$ cat src/rtl/hd_sync_gen.sv
// HD raster timing generator: pixel strobe, hsync/vsync, data-enable and position,
// with optional genlock of the vertical counter to a PAL frame-end pulse.
//
// state   | meaning
// IDLE    | no lock event waiting
// PENDING | frame-end seen, vertical counter is loaded at the next line wrap
module hd_sync_gen #(
    parameter int H_ACT     = 1280,
    parameter int H_FP      = 440,
    parameter int H_SYNC    = 40,
    parameter int H_BP      = 220,
    parameter int V_ACT     = 720,
    parameter int V_FP      = 5,
    parameter int V_SYNC    = 5,
    parameter int V_BP      = 20,
    parameter int CLK_DIV   = 2,
    parameter int LOCK_LINE = 0,
    parameter int LOCK_TOL  = 1
) (
    input  logic        clk_out,
    input  logic        reset,
    input  logic        i_enable,
    input  logic        i_lock_en,
    input  logic        i_frame_end,
    output logic        o_hd_clk,
    output logic        o_hd_hsync,
    output logic        o_hd_vsync,
    output logic        o_hd_de,
    output logic [11:0] o_hd_hpos,
    output logic [10:0] o_hd_vpos,
    output logic        o_frame_start,
    output logic        o_locked
);

    localparam int H_TOT = H_ACT + H_FP + H_SYNC + H_BP;
    localparam int V_TOT = V_ACT + V_FP + V_SYNC + V_BP;
    localparam int DW    = $clog2(CLK_DIV);

    localparam logic [DW-1:0] DIV_LAST = DW'(CLK_DIV - 1);
    localparam logic [DW-1:0] DIV_HALF = DW'(CLK_DIV / 2);

    localparam logic [11:0] H_LAST   = 12'(H_TOT - 1);
    localparam logic [11:0] H_ACT_W  = 12'(H_ACT);
    localparam logic [11:0] HS_FIRST = 12'(H_ACT + H_FP);
    localparam logic [11:0] HS_LAST  = 12'(H_ACT + H_FP + H_SYNC - 1);

    localparam logic [10:0] V_LAST   = 11'(V_TOT - 1);
    localparam logic [10:0] V_ACT_W  = 11'(V_ACT);
    localparam logic [10:0] VS_FIRST = 11'(V_ACT + V_FP);
    localparam logic [10:0] VS_LAST  = 11'(V_ACT + V_FP + V_SYNC - 1);
    localparam logic [10:0] LOCK_V   = 11'(LOCK_LINE);

    localparam logic signed [11:0] V_TOT_S     = 12'(V_TOT);
    localparam logic signed [11:0] V_HALF_S    = 12'(V_TOT / 2);
    localparam logic signed [11:0] LOCK_LINE_S = 12'(LOCK_LINE);
    localparam logic signed [11:0] LOCK_TOL_S  = 12'(LOCK_TOL);

    typedef enum logic {
        IDLE    = 1'b0,
        PENDING = 1'b1
    } lock_state_t;

    lock_state_t state_q, state_d;

    logic [DW-1:0] div_cnt;
    logic [11:0]   h_cnt;
    logic [10:0]   v_cnt;

    logic        pix_en;
    logic        h_wrap;
    logic        lock_apply;
    logic        locked_d;
    logic        in_tol;
    logic [10:0] v_inc;
    logic [10:0] v_next;
    logic signed [11:0] v_err;
    logic signed [11:0] v_abs;
    logic signed [11:0] v_dist;

    assign pix_en     = i_enable && (div_cnt == DIV_LAST);
    assign h_wrap     = pix_en && (h_cnt == H_LAST);
    assign v_inc      = (v_cnt == V_LAST) ? 11'd0 : v_cnt + 11'd1;
    assign lock_apply = i_lock_en && h_wrap && ((state_q == PENDING) || i_frame_end);
    assign v_next     = lock_apply ? LOCK_V : v_inc;

    // Line error is taken around the frame circle: shortest distance modulo V_TOT.
    assign v_err  = $signed({1'b0, v_inc}) - LOCK_LINE_S;
    assign v_abs  = v_err[11] ? -v_err : v_err;
    assign v_dist = (v_abs > V_HALF_S) ? (V_TOT_S - v_abs) : v_abs;
    assign in_tol = (v_dist <= LOCK_TOL_S);

    always_comb begin
        state_d  = state_q;
        locked_d = o_locked;
        if (!i_lock_en) begin
            state_d  = IDLE;
            locked_d = 1'b0;
        end else if (lock_apply) begin
            state_d  = IDLE;
            locked_d = in_tol;
        end else if ((state_q == IDLE) && i_frame_end) begin
            state_d = PENDING;
        end
    end

    always_ff @(posedge clk_out or posedge reset) begin
        if (reset) begin
            state_q  <= IDLE;
            o_locked <= 1'b0;
        end else if (!i_enable) begin
            state_q  <= IDLE;
            o_locked <= 1'b0;
        end else begin
            state_q  <= state_d;
            o_locked <= locked_d;
        end
    end

    always_ff @(posedge clk_out or posedge reset) begin
        if (reset) begin
            div_cnt <= '0;
            h_cnt   <= '0;
            v_cnt   <= '0;
        end else if (!i_enable) begin
            div_cnt <= '0;
            h_cnt   <= '0;
            v_cnt   <= '0;
        end else begin
            div_cnt <= pix_en ? '0 : div_cnt + DW'(1);
            if (pix_en) begin
                h_cnt <= h_wrap ? 12'd0 : h_cnt + 12'd1;
                if (h_wrap) begin
                    v_cnt <= v_next;
                end
            end
        end
    end

    // Decoded outputs trail the counters by one clk_out.
    always_ff @(posedge clk_out or posedge reset) begin
        if (reset) begin
            o_hd_clk      <= 1'b0;
            o_hd_hsync    <= 1'b0;
            o_hd_vsync    <= 1'b0;
            o_hd_de       <= 1'b0;
            o_hd_hpos     <= '0;
            o_hd_vpos     <= '0;
            o_frame_start <= 1'b0;
        end else if (!i_enable) begin
            o_hd_clk      <= 1'b0;
            o_hd_hsync    <= 1'b0;
            o_hd_vsync    <= 1'b0;
            o_hd_de       <= 1'b0;
            o_hd_hpos     <= '0;
            o_hd_vpos     <= '0;
            o_frame_start <= 1'b0;
        end else begin
            o_hd_clk      <= (div_cnt < DIV_HALF);
            o_hd_hsync    <= (h_cnt >= HS_FIRST) && (h_cnt <= HS_LAST);
            o_hd_vsync    <= (v_cnt >= VS_FIRST) && (v_cnt <= VS_LAST);
            o_hd_de       <= (h_cnt < H_ACT_W) && (v_cnt < V_ACT_W);
            o_hd_hpos     <= h_cnt;
            o_hd_vpos     <= v_cnt;
            o_frame_start <= h_wrap && (v_next == 11'd0);
        end
    end

endmodule

$ cat config.mk
export PLATFORM = ihp-sg13g2
export DESIGN_NAME = hd_sync_gen
export DESIGN_NICKNAME = d
export VERILOG_FILES = /design/src/rtl/hd_sync_gen.sv
export SDC_FILE = /design/constraint.sdc
export NUM_CORES = 1
export LEC_CHECK = 0
export BUFFER_PORTS_ARGS = -buffer_cell sg13g2_buf_1
export CAP_MARGIN = 20
export CORE_MARGIN = 22
export CORE_UTILIZATION = 52
export CTS_CLUSTER_SIZE = 6
export DETAILED_ROUTE_END_ITERATION = 8
export GPL_TIMING_DRIVEN = 0
export PLACE_DENSITY = 0.71
export RECOVER_POWER = 100
export SYNTH_ARGS = -nofsm -noshare
export SYNTH_HDL_FRONTEND = slang
export SYNTH_SLANG_ARGS = --single-unit
export TNS_END_PERCENT = 50
$ cat constraint.sdc
create_clock -name clk_out -period 3.4 [get_ports clk_out]
set_input_delay 0.34 -clock clk_out [delete_from_list [all_inputs] [get_ports clk_out]]
set_output_delay 0.34 -clock clk_out [all_outputs]
set_load 0.01 [all_outputs]
$ cat ihp-sg13g2_excerpts/config.mk
# Excerpt of ihp-sg13g2/config.mk
# The design's config.mk overrides what is set with ?=.
export DONT_USE_CELLS += \
sg13g2_lgcp_1 \
sg13g2_sighold \
sg13g2_slgcp_1 \
sg13g2_dfrbp_2
export IO_PLACER_V ?= Metal2
export IO_PLACER_H ?= Metal3
export MIN_ROUTING_LAYER    ?= Metal2
export MAX_ROUTING_LAYER    ?= Metal5
$ cat ihp-sg13g2_excerpts/tech.lef
# Excerpt of ihp-sg13g2/lef/sg13g2_tech.lef
LAYER Metal2
  TYPE ROUTING ;
  DIRECTION VERTICAL ;
  PITCH 0.48 ;
  WIDTH 0.20 ;
END Metal2
LAYER Metal3
  TYPE ROUTING ;
  DIRECTION HORIZONTAL ;
  PITCH 0.42 ;
  WIDTH 0.20 ;
END Metal3
LAYER Metal4
  TYPE ROUTING ;
  DIRECTION VERTICAL ;
  PITCH 0.48 ;
  WIDTH 0.20 ;
END Metal4
LAYER Metal5
  TYPE ROUTING ;
  DIRECTION HORIZONTAL ;
  PITCH 0.42 ;
  WIDTH 0.20 ;
END Metal5
# Excerpt of ihp-sg13g2/lef/sg13g2_stdcell.lef
SITE CoreSite
  CLASS CORE ;
  SIZE 0.48 BY 3.78 ;
END CoreSite
$ cat ihp-sg13g2_excerpts/setRC.tcl
# Excerpt of ihp-sg13g2/setRC.tcl
# Resistance in kohm and capacitance in pF, per um of wire. Final timing uses extracted values instead.
set_layer_rc -layer Metal2 -resistance 2.53519E-03 -capacitance 1.69121E-04
set_layer_rc -layer Metal3 -resistance 1.54329E-03 -capacitance 1.82832E-04
set_layer_rc -layer Metal4 -resistance 6.31424E-04 -capacitance 1.66454E-04
set_layer_rc -layer Metal5 -resistance 6.84051E-04 -capacitance 8.57431E-05
set_wire_rc -signal -resistance 2.07259E-03 -capacitance 1.73072E-04
set_wire_rc -clock -resistance 2.48603E-03 -capacitance 1.44812E-04
$ cat ihp-sg13g2_excerpts/cells.lib
/* Parts of the Liberty data used for synthesis and timing (excerpt, values as in the source).
   Cells: for some kinds of gate, the type with the most instances after synthesis. It also covers
   part of the worst setup path after layout. Delay tables are given for some arcs of that path. Of
   an arc's conditions, only those that set its delay on the path are kept. Everything else is left
   out. */
/* ihp-sg13g2/lib/sg13g2_stdcell_typ_1p20V_25C.lib */
library (sg13g2_stdcell_typ_1p20V_25C) {
  delay_model : table_lookup;
  capacitive_load_unit (1,pf);
  leakage_power_unit : "1pW";
  time_unit : "1ns";
  voltage_unit : "1V";
  input_threshold_pct_fall : 50;
  input_threshold_pct_rise : 50;
  nom_temperature : 25;
  nom_voltage : 1.2;
  output_threshold_pct_fall : 50;
  output_threshold_pct_rise : 50;
  slew_lower_threshold_pct_fall : 20;
  slew_lower_threshold_pct_rise : 20;
  slew_upper_threshold_pct_fall : 80;
  slew_upper_threshold_pct_rise : 80;
  operating_conditions (sg13g2_stdcell_typ_1p20V_25C) {
    process : 1;
    temperature : 25;
    voltage : 1.2;
  }
  lu_table_template (TIMING_DELAY_7x7ds1) {
    variable_1 : input_net_transition;
    variable_2 : total_output_net_capacitance;
  }
  cell (sg13g2_a21o_1) {
    area : 12.7008;
    pin (X) {
      direction : "output";
      function : "((A1*A2)+B1)";
      max_capacitance : 0.3;
      timing () {
        related_pin : "A2";
        timing_sense : positive_unate;
        timing_type : combinational;
        when : "!B1";
        cell_rise (TIMING_DELAY_7x7ds1) {
          index_1 ("0.0186, 0.0966, 0.174, 0.3294, 0.6408, 1.263, 2.5074");
          index_2 ("0.001, 0.0234, 0.039, 0.0648, 0.108, 0.18, 0.3");
          values ( \
            "0.0846909, 0.155278, 0.199183, 0.271057, 0.390935, 0.59023, 0.922085", \
            "0.117911, 0.188922, 0.232824, 0.304773, 0.424575, 0.62442, 0.95584", \
            "0.142171, 0.214277, 0.258252, 0.330322, 0.450171, 0.649512, 0.981379", \
            "0.17877, 0.252846, 0.296815, 0.3688, 0.488619, 0.687889, 1.01985", \
            "0.232075, 0.311295, 0.355585, 0.427341, 0.546953, 0.74658, 1.07855", \
            "0.304253, 0.394796, 0.439326, 0.510855, 0.629981, 0.829792, 1.16153", \
            "0.400099, 0.509819, 0.556676, 0.629451, 0.749362, 0.949057, 1.28164" \
          );
        }
      }
    }
    pin (A1) {
      direction : "input";
      capacitance : 0.00271758;
    }
    pin (A2) {
      direction : "input";
      capacitance : 0.00280734;
    }
    pin (B1) {
      direction : "input";
      capacitance : 0.00263163;
    }
  }
  cell (sg13g2_and2_1) {
    area : 9.072;
    cell_leakage_power : 137.61;
    pin (X) {
      direction : "output";
      function : "(A*B)";
      max_capacitance : 0.3;
    }
    pin (A) {
      direction : "input";
      capacitance : 0.00254256;
    }
    pin (B) {
      direction : "input";
      capacitance : 0.00253612;
    }
  }
  cell (sg13g2_dfrbpq_1) {
    area : 48.9888;
    cell_leakage_power : 510.516;
    pin (Q) {
      direction : "output";
      function : "IQ";
      max_capacitance : 0.3;
      timing () {
        related_pin : "CLK";
        timing_sense : non_unate;
        timing_type : rising_edge;
        cell_rise (TIMING_DELAY_7x7ds1) {
          index_1 ("0.0186, 0.0966, 0.174, 0.3294, 0.6408, 1.263, 2.5074");
          index_2 ("0.001, 0.0234, 0.039, 0.0648, 0.108, 0.18, 0.3");
          values ( \
            "0.156312, 0.221556, 0.264872, 0.336742, 0.456284, 0.655461, 0.98727", \
            "0.193883, 0.259702, 0.303134, 0.374646, 0.494267, 0.693571, 1.02603", \
            "0.219552, 0.28525, 0.328671, 0.400172, 0.519756, 0.718981, 1.05283", \
            "0.258003, 0.323679, 0.367198, 0.438686, 0.558207, 0.75734, 1.0894", \
            "0.313349, 0.378983, 0.422406, 0.494019, 0.613563, 0.812697, 1.14462", \
            "0.389671, 0.455303, 0.498808, 0.570266, 0.689911, 0.889149, 1.22102", \
            "0.492522, 0.55849, 0.601935, 0.673454, 0.793027, 0.992345, 1.32417" \
          );
        }
      }
    }
    pin (CLK) {
      direction : "input";
      capacitance : 0.00276968;
    }
    pin (D) {
      direction : "input";
      capacitance : 0.00141962;
    }
    pin (RESET_B) {
      direction : "input";
      capacitance : 0.00508666;
    }
    ff (IQ,IQN) {
      clear : "RESET_B'";
      clocked_on : "CLK";
      next_state : "D";
    }
  }
  cell (sg13g2_nand4_1) {
    area : 10.8864;
    pin (Y) {
      direction : "output";
      function : "!(A*B*C*D)";
      max_capacitance : 0.3;
      timing () {
        related_pin : "B";
        timing_sense : negative_unate;
        timing_type : combinational;
        cell_fall (TIMING_DELAY_7x7ds1) {
          index_1 ("0.0186, 0.0966, 0.174, 0.3294, 0.6408, 1.263, 2.5074");
          index_2 ("0.001, 0.0234, 0.039, 0.0648, 0.108, 0.18, 0.3");
          values ( \
            "0.0712232, 0.249198, 0.371532, 0.573904, 0.912287, 1.4768, 2.41725", \
            "0.0971045, 0.281225, 0.404159, 0.607289, 0.945852, 1.51009, 2.45048", \
            "0.115536, 0.311595, 0.435433, 0.638403, 0.97753, 1.54208, 2.48256", \
            "0.142168, 0.366828, 0.495835, 0.701153, 1.0408, 1.60588, 2.54714", \
            "0.179651, 0.458491, 0.602686, 0.821321, 1.16821, 1.73442, 2.67545", \
            "0.235331, 0.597597, 0.774187, 1.02576, 1.4034, 1.98936, 2.93715", \
            "0.322433, 0.80121, 1.02814, 1.34115, 1.78887, 2.44142, 3.4374" \
          );
        }
      }
    }
    pin (A) {
      direction : "input";
      capacitance : 0.00287103;
    }
    pin (B) {
      direction : "input";
      capacitance : 0.00301034;
    }
    pin (C) {
      direction : "input";
      capacitance : 0.00302907;
    }
    pin (D) {
      direction : "input";
      capacitance : 0.00299934;
    }
  }
  cell (sg13g2_nor2_1) {
    area : 7.2576;
    cell_leakage_power : 82.9235;
    pin (Y) {
      direction : "output";
      function : "!(A+B)";
      max_capacitance : 0.3;
    }
    pin (A) {
      direction : "input";
      capacitance : 0.00304068;
    }
    pin (B) {
      direction : "input";
      capacitance : 0.00291906;
    }
  }
}
Cells and area after synthesis, for the excerpt's cell types.
Cells by type: dfrbpq_1 (number 53, area 2596.4 um2); nor2_1 (number 31, area 225.0 um2); and2_1 (number 21, area 190.5 um2); a21o_1 (number 10, area 127.0 um2); nand4_1 (number 9, area 98.0 um2); other types (24) (number 140, area 1395.1 um2); all cells (number 264, area 4632.0 um2).

Slew, load and delay along the final worst setup path. Loads are pin plus wire capacitance. Wire resistance can move a delay away from a plain table lookup.

Path kind: reg2reg. Launch clock arrival: 0.2332 ns.

Arc by arc: dfrbpq_1 (pins CLK to Q, edges rise to rise, wire delay to the input 0.0000 ns, input transition 0.0481 ns, fanout 7, load 0.0355 pF, arc delay 0.2692 ns, arrival at the output 0.5025 ns); nand4_1 (pins C to Y, edges rise to fall, wire delay to the input 0.0006 ns, input transition 0.1494 ns, fanout 4, load 0.0167 pF, arc delay 0.2486 ns, arrival at the output 0.7517 ns); nor2_1 (pins A to Y, edges fall to rise, wire delay to the input 0.0002 ns, input transition 0.2181 ns, fanout 3, load 0.0119 pF, arc delay 0.1618 ns, arrival at the output 0.9138 ns); nand4_1 (pins B to Y, edges rise to fall, wire delay to the input 0.0000 ns, input transition 0.1321 ns, fanout 1, load 0.0026 pF, arc delay 0.1189 ns, arrival at the output 1.0327 ns); dlygate4sd2_1 (pins A to X, edges fall to fall, wire delay to the input 0.0000 ns, input transition 0.0790 ns, fanout 2, load 0.0153 pF, arc delay 0.2609 ns, arrival at the output 1.2936 ns); buf_1 (pins A to X, edges fall to fall, wire delay to the input 0.0003 ns, input transition 0.0609 ns, fanout 8, load 0.0395 pF, arc delay 0.1620 ns, arrival at the output 1.4559 ns); nor2_1 (pins B to Y, edges fall to rise, wire delay to the input 0.0008 ns, input transition 0.1273 ns, fanout 5, load 0.0268 pF, arc delay 0.2359 ns, arrival at the output 1.6926 ns); a21o_1 (pins A2 to X, edges rise to rise, wire delay to the input 0.0002 ns, input transition 0.2361 ns, fanout 1, load 0.0033 pF, arc delay 0.1643 ns, arrival at the output 1.8571 ns); a21o_1 (pins A2 to X, edges rise to rise, wire delay to the input 0.0000 ns, input transition 0.0401 ns, fanout 1, load 0.0026 pF, arc delay 0.0990 ns, arrival at the output 1.9561 ns).

Arrival: 1.9561 ns. Data required time: 3.5191 ns. Path slack: 1.5630 ns.

==> flow_summary.json <==
{
  "cp_slowest_cell": "dfrbpq_1",
  "synth-seq-cells": 53,
  "placementRows": 24,
  "wl_per_cell_microns": 24.93,
  "fin_ws_ns": 1.563,
  "post-place-ws_ns": 1.753,
  "dr.first_iter.drc_count": 119,
  "rsz0062_at_grt": "no",
  "pwr_density_cell_mw_per_mm2": 215.8,
  "metal2Wirelength_microns": 3956,
  "num_tap_cells": 0,
  "gp_congestion": 0.5219,
  "fill_cells": 467,
  "cts_setup_buffers": 0,
  "timing.rr.end": "v_cnt[6]",
  "pin_count": 34,
  "r2r_cells": 8,
  "path_buf_inv": 2,
  "vdd_drop_max_v": 0.001613,
  "skew_ns": 0.01771,
  "cp_top_family": "simple AND/OR/NAND/NOR gates",
  "dpl.hpwl_microns": 6313,
  "clk_pin_slew_worst_paths_ns": 0.05,
  "holdPathEnd": "o_locked",
  "status": "complete, no violations",
  "nets": 335,
  "syn_area_per_cell_sq_um": 17.55,
  "clk_path_buf_depth": 2,
  "ant_nets": 0,
  "hold_path_depth": 3,
  "grt_max_degree": 9,
  "setup_total_negative_slack_ns": 0,
  "cp-end-kind": "register",
  "cts_sinks": 53,
  "num_vias": 2041,
  "dr_wl_metal4_microns": 241,
  "worstPathArrival_ns": 1.96,
  "period_minus_slack_ns": 1.837,
  "ys_types": 29,
  "r2r_start": "h_cnt[3]",
  "finalCritPeriodShare_pct": 54.03,
  "clock_latency_ns": 0.25,
  "die-area_sq_mm": 0.01915,
  "maxCapViolCount": 0,
  "area.sequential_sq_mm": 0.002596,
  "io_buffers": 33,
  "setup-violations-final": 0,
  "p_leak_nw": 225.7,
  "vias_per_cell": 6.166,
  "die_y_microns": 138.4,
  "cts-resized-gates": 0,
  "min_from": "i_lock_en",
  "grt_pass1_vias": 2144,
  "tightest_slew_ns": 0.3276,
  "coreArea_sq_mm": 0.008535,
  "crit_chain": "nand4_1, nor2_1, nand4_1, dlygate4sd2_1, buf_1, nor2_1, a21o_1, a21o_1",
  "synth_nets": 269,
  "area_growth_pct": 11.59,
  "antenna_cells": 0,
  "multiInputGateArea_sq_mm": 0.001843,
  "initial_core_util_pct": 54.27,
  "hold_buffers": 0,
  "track_usage_pct": 6.054,
  "drtPass1Iterations": 4,
  "hold_class": "input pin to register",
  "drive_gt1_share_pct": 3.323,
  "slowest_delay_ns": 0.27,
  "overflow": 0,
  "ys_seq_area_share_pct": 56.05,
  "r2r_slack_ns": 1.56,
  "die_w_microns": 138.4,
  "cts_tree": "done",
  "wl_metal3_microns": 4033,
  "yosys_warnings": 1,
  "synthCells": 264,
  "h-tree-depth": 3,
  "root_buffer": "buf_4",
  "drv_fanout": 0,
  "synthesis.area_sq_mm": 0.004632,
  "antenna_found_initial": 0,
  "cp-start-kind": "register",
  "routed_wl_microns": 8251,
  "final-hold-violation-count": 0,
  "worstPathMaxFanout": 8,
  "required_ns": 3.52,
  "drc": 0,
  "slew_viol_final": 0,
  "numCtsBuffers": 9,
  "slew-limit-headroom_pct": 86.94,
  "crit_type": "register to register",
  "grt_pass1_wl_microns": 13260,
  "fmax_mhz": 544.4
}
## registers in the layout, indices dropped and copies added (netlist names)
| name | cells |
|---|---|
| v_cnt | 11 |
| o_frame_start | 1 |
| o_hd_de | 1 |
| o_hd_vpos | 11 |
| div_cnt | 1 |
| o_hd_hsync | 1 |
| o_locked | 1 |
| o_hd_hpos | 12 |
| o_hd_vsync | 1 |
| state_q | 1 |
| h_cnt | 12 |
## layout by cell type (no fill, tap or decap), types with 9 or more instances in the layout
cell      synthesis  routed
a21o_1           10      10
and2_1           21      21
buf_1            12      68
buf_4             1       9
dfrbpq_1         53      53
inv_1            12      15
nand2_1          15      15
nand4_1           9       9
nor2_1           31      33
nor3_1           14      14
o21ai_1          17      17
## worst max-delay path by stage
stage	startpoint	to	slack [ns]	cells after the start
floorplan	reset	div_cnt	1.92	1
global placement	reset	v_cnt[6]	1.58	2
detailed placement	i_enable	v_cnt[5]	1.75	9
CTS	v_cnt[5]	o_frame_start	1.83	8
global route	h_cnt[3]	v_cnt[3]	1.40	8
finish	h_cnt[3]	v_cnt[6]	1.56	8
## final cells by class
type | instances | area share, %
inverters | 12 | 1.264
repair buffers | 55 | 7.722
flip-flops and latches | 53 | 50.23
plain buffers | 15 | 2.282
multi-input cells | 184 | 35.66
clock buffers | 9 | 2.527
clock inverters | 3 | 0.3159
## cell usage after synthesis
library cell | instances | area, sq um
a21o_1 | 10 | 127.0
a21oi_1 | 6 | 54.43
a221oi_1 | 4 | 58.06
a22oi_1 | 4 | 43.39
and2_1 | 21 | 190.5
and3_1 | 4 | 50.80
and4_1 | 3 | 43.55
buf_1 | 12 | 87.09
buf_2 | 2 | 18.14
buf_4 | 1 | 14.52
dfrbpq_1 | 53 | 2596
inv_1 | 12 | 65.32
mux2_1 | 3 | 54.43
nand2_1 | 15 | 108.9
nand2b_1 | 2 | 18.14
nand3_1 | 8 | 72.58
nand3b_1 | 4 | 50.80
nand4_1 | 9 | 97.98
nor2_1 | 31 | 225.0
nor2_2 | 2 | 21.77
nor2b_1 | 3 | 27.22
nor3_1 | 14 | 127.0
nor4_1 | 3 | 32.66
nor4_2 | 1 | 21.77
o21ai_1 | 17 | 154.2
or2_1 | 3 | 27.22
or3_1 | 2 | 25.40
xnor2_1 | 7 | 101.6
xor2_1 | 8 | 116.1
## metrics by stage
step | utilization (%) | total power [mW] | cells | hold slack [ns] | cell area [sq um]
after global routing | 60.57 | 1.143 | 331 | 0.3114 | 5169
after CTS | 60.67 | 1.123 | 331 | 0.3038 | 5178
final | 60.57 | 1.116 | 331 | 0.3105 | 5169
after global placement | 57.08 | 0.8911 | 297 | 0.3128 | 4872
after floorplan | - | 0.8807 | 264 | 0.2894 | 4632
after detailed placement | 58.95 | 0.8937 | 319 | 0.3168 | 5031
## metal layers
metal	share of wire [%]	GRT usage (%)
Metal3	49	10.41
Metal5	0.24	0
Metal2	48	14.13
Metal4	2.9	0.09692
## worst register-to-register path, stage by stage, from the launching register on
cell and delay, ns:
dfrbpq_1 0.27, nand4_1 0.25, nor2_1 0.16, nand4_1 0.12, dlygate4sd2_1 0.26, buf_1 0.16
nor2_1 0.24, a21o_1 0.16, a21o_1 0.10
## logic make-up (layout without fill, tap and decap cells)
kind of cell / after synthesis / in the layout / synth area share, %
flops: 53 / 53 / 56.05
mux: 3 / 3 / 1.175
simple gates: 125 / 125 / 24.64
buf+inv: 27 / 94 / 3.995
xor+xnor: 15 / 15 / 4.701
compound gates: 41 / 41 / 9.437
## power breakdown
group,total (mW),internal [mW],switching (mW)
registers,0.851,0.847,0.00383
logic,0.0304,0.00913,0.0212
clock network,0.235,0.100,0.134
total,1.12,0.956,0.159
Note: power is estimated with default switching activity, not from simulation.
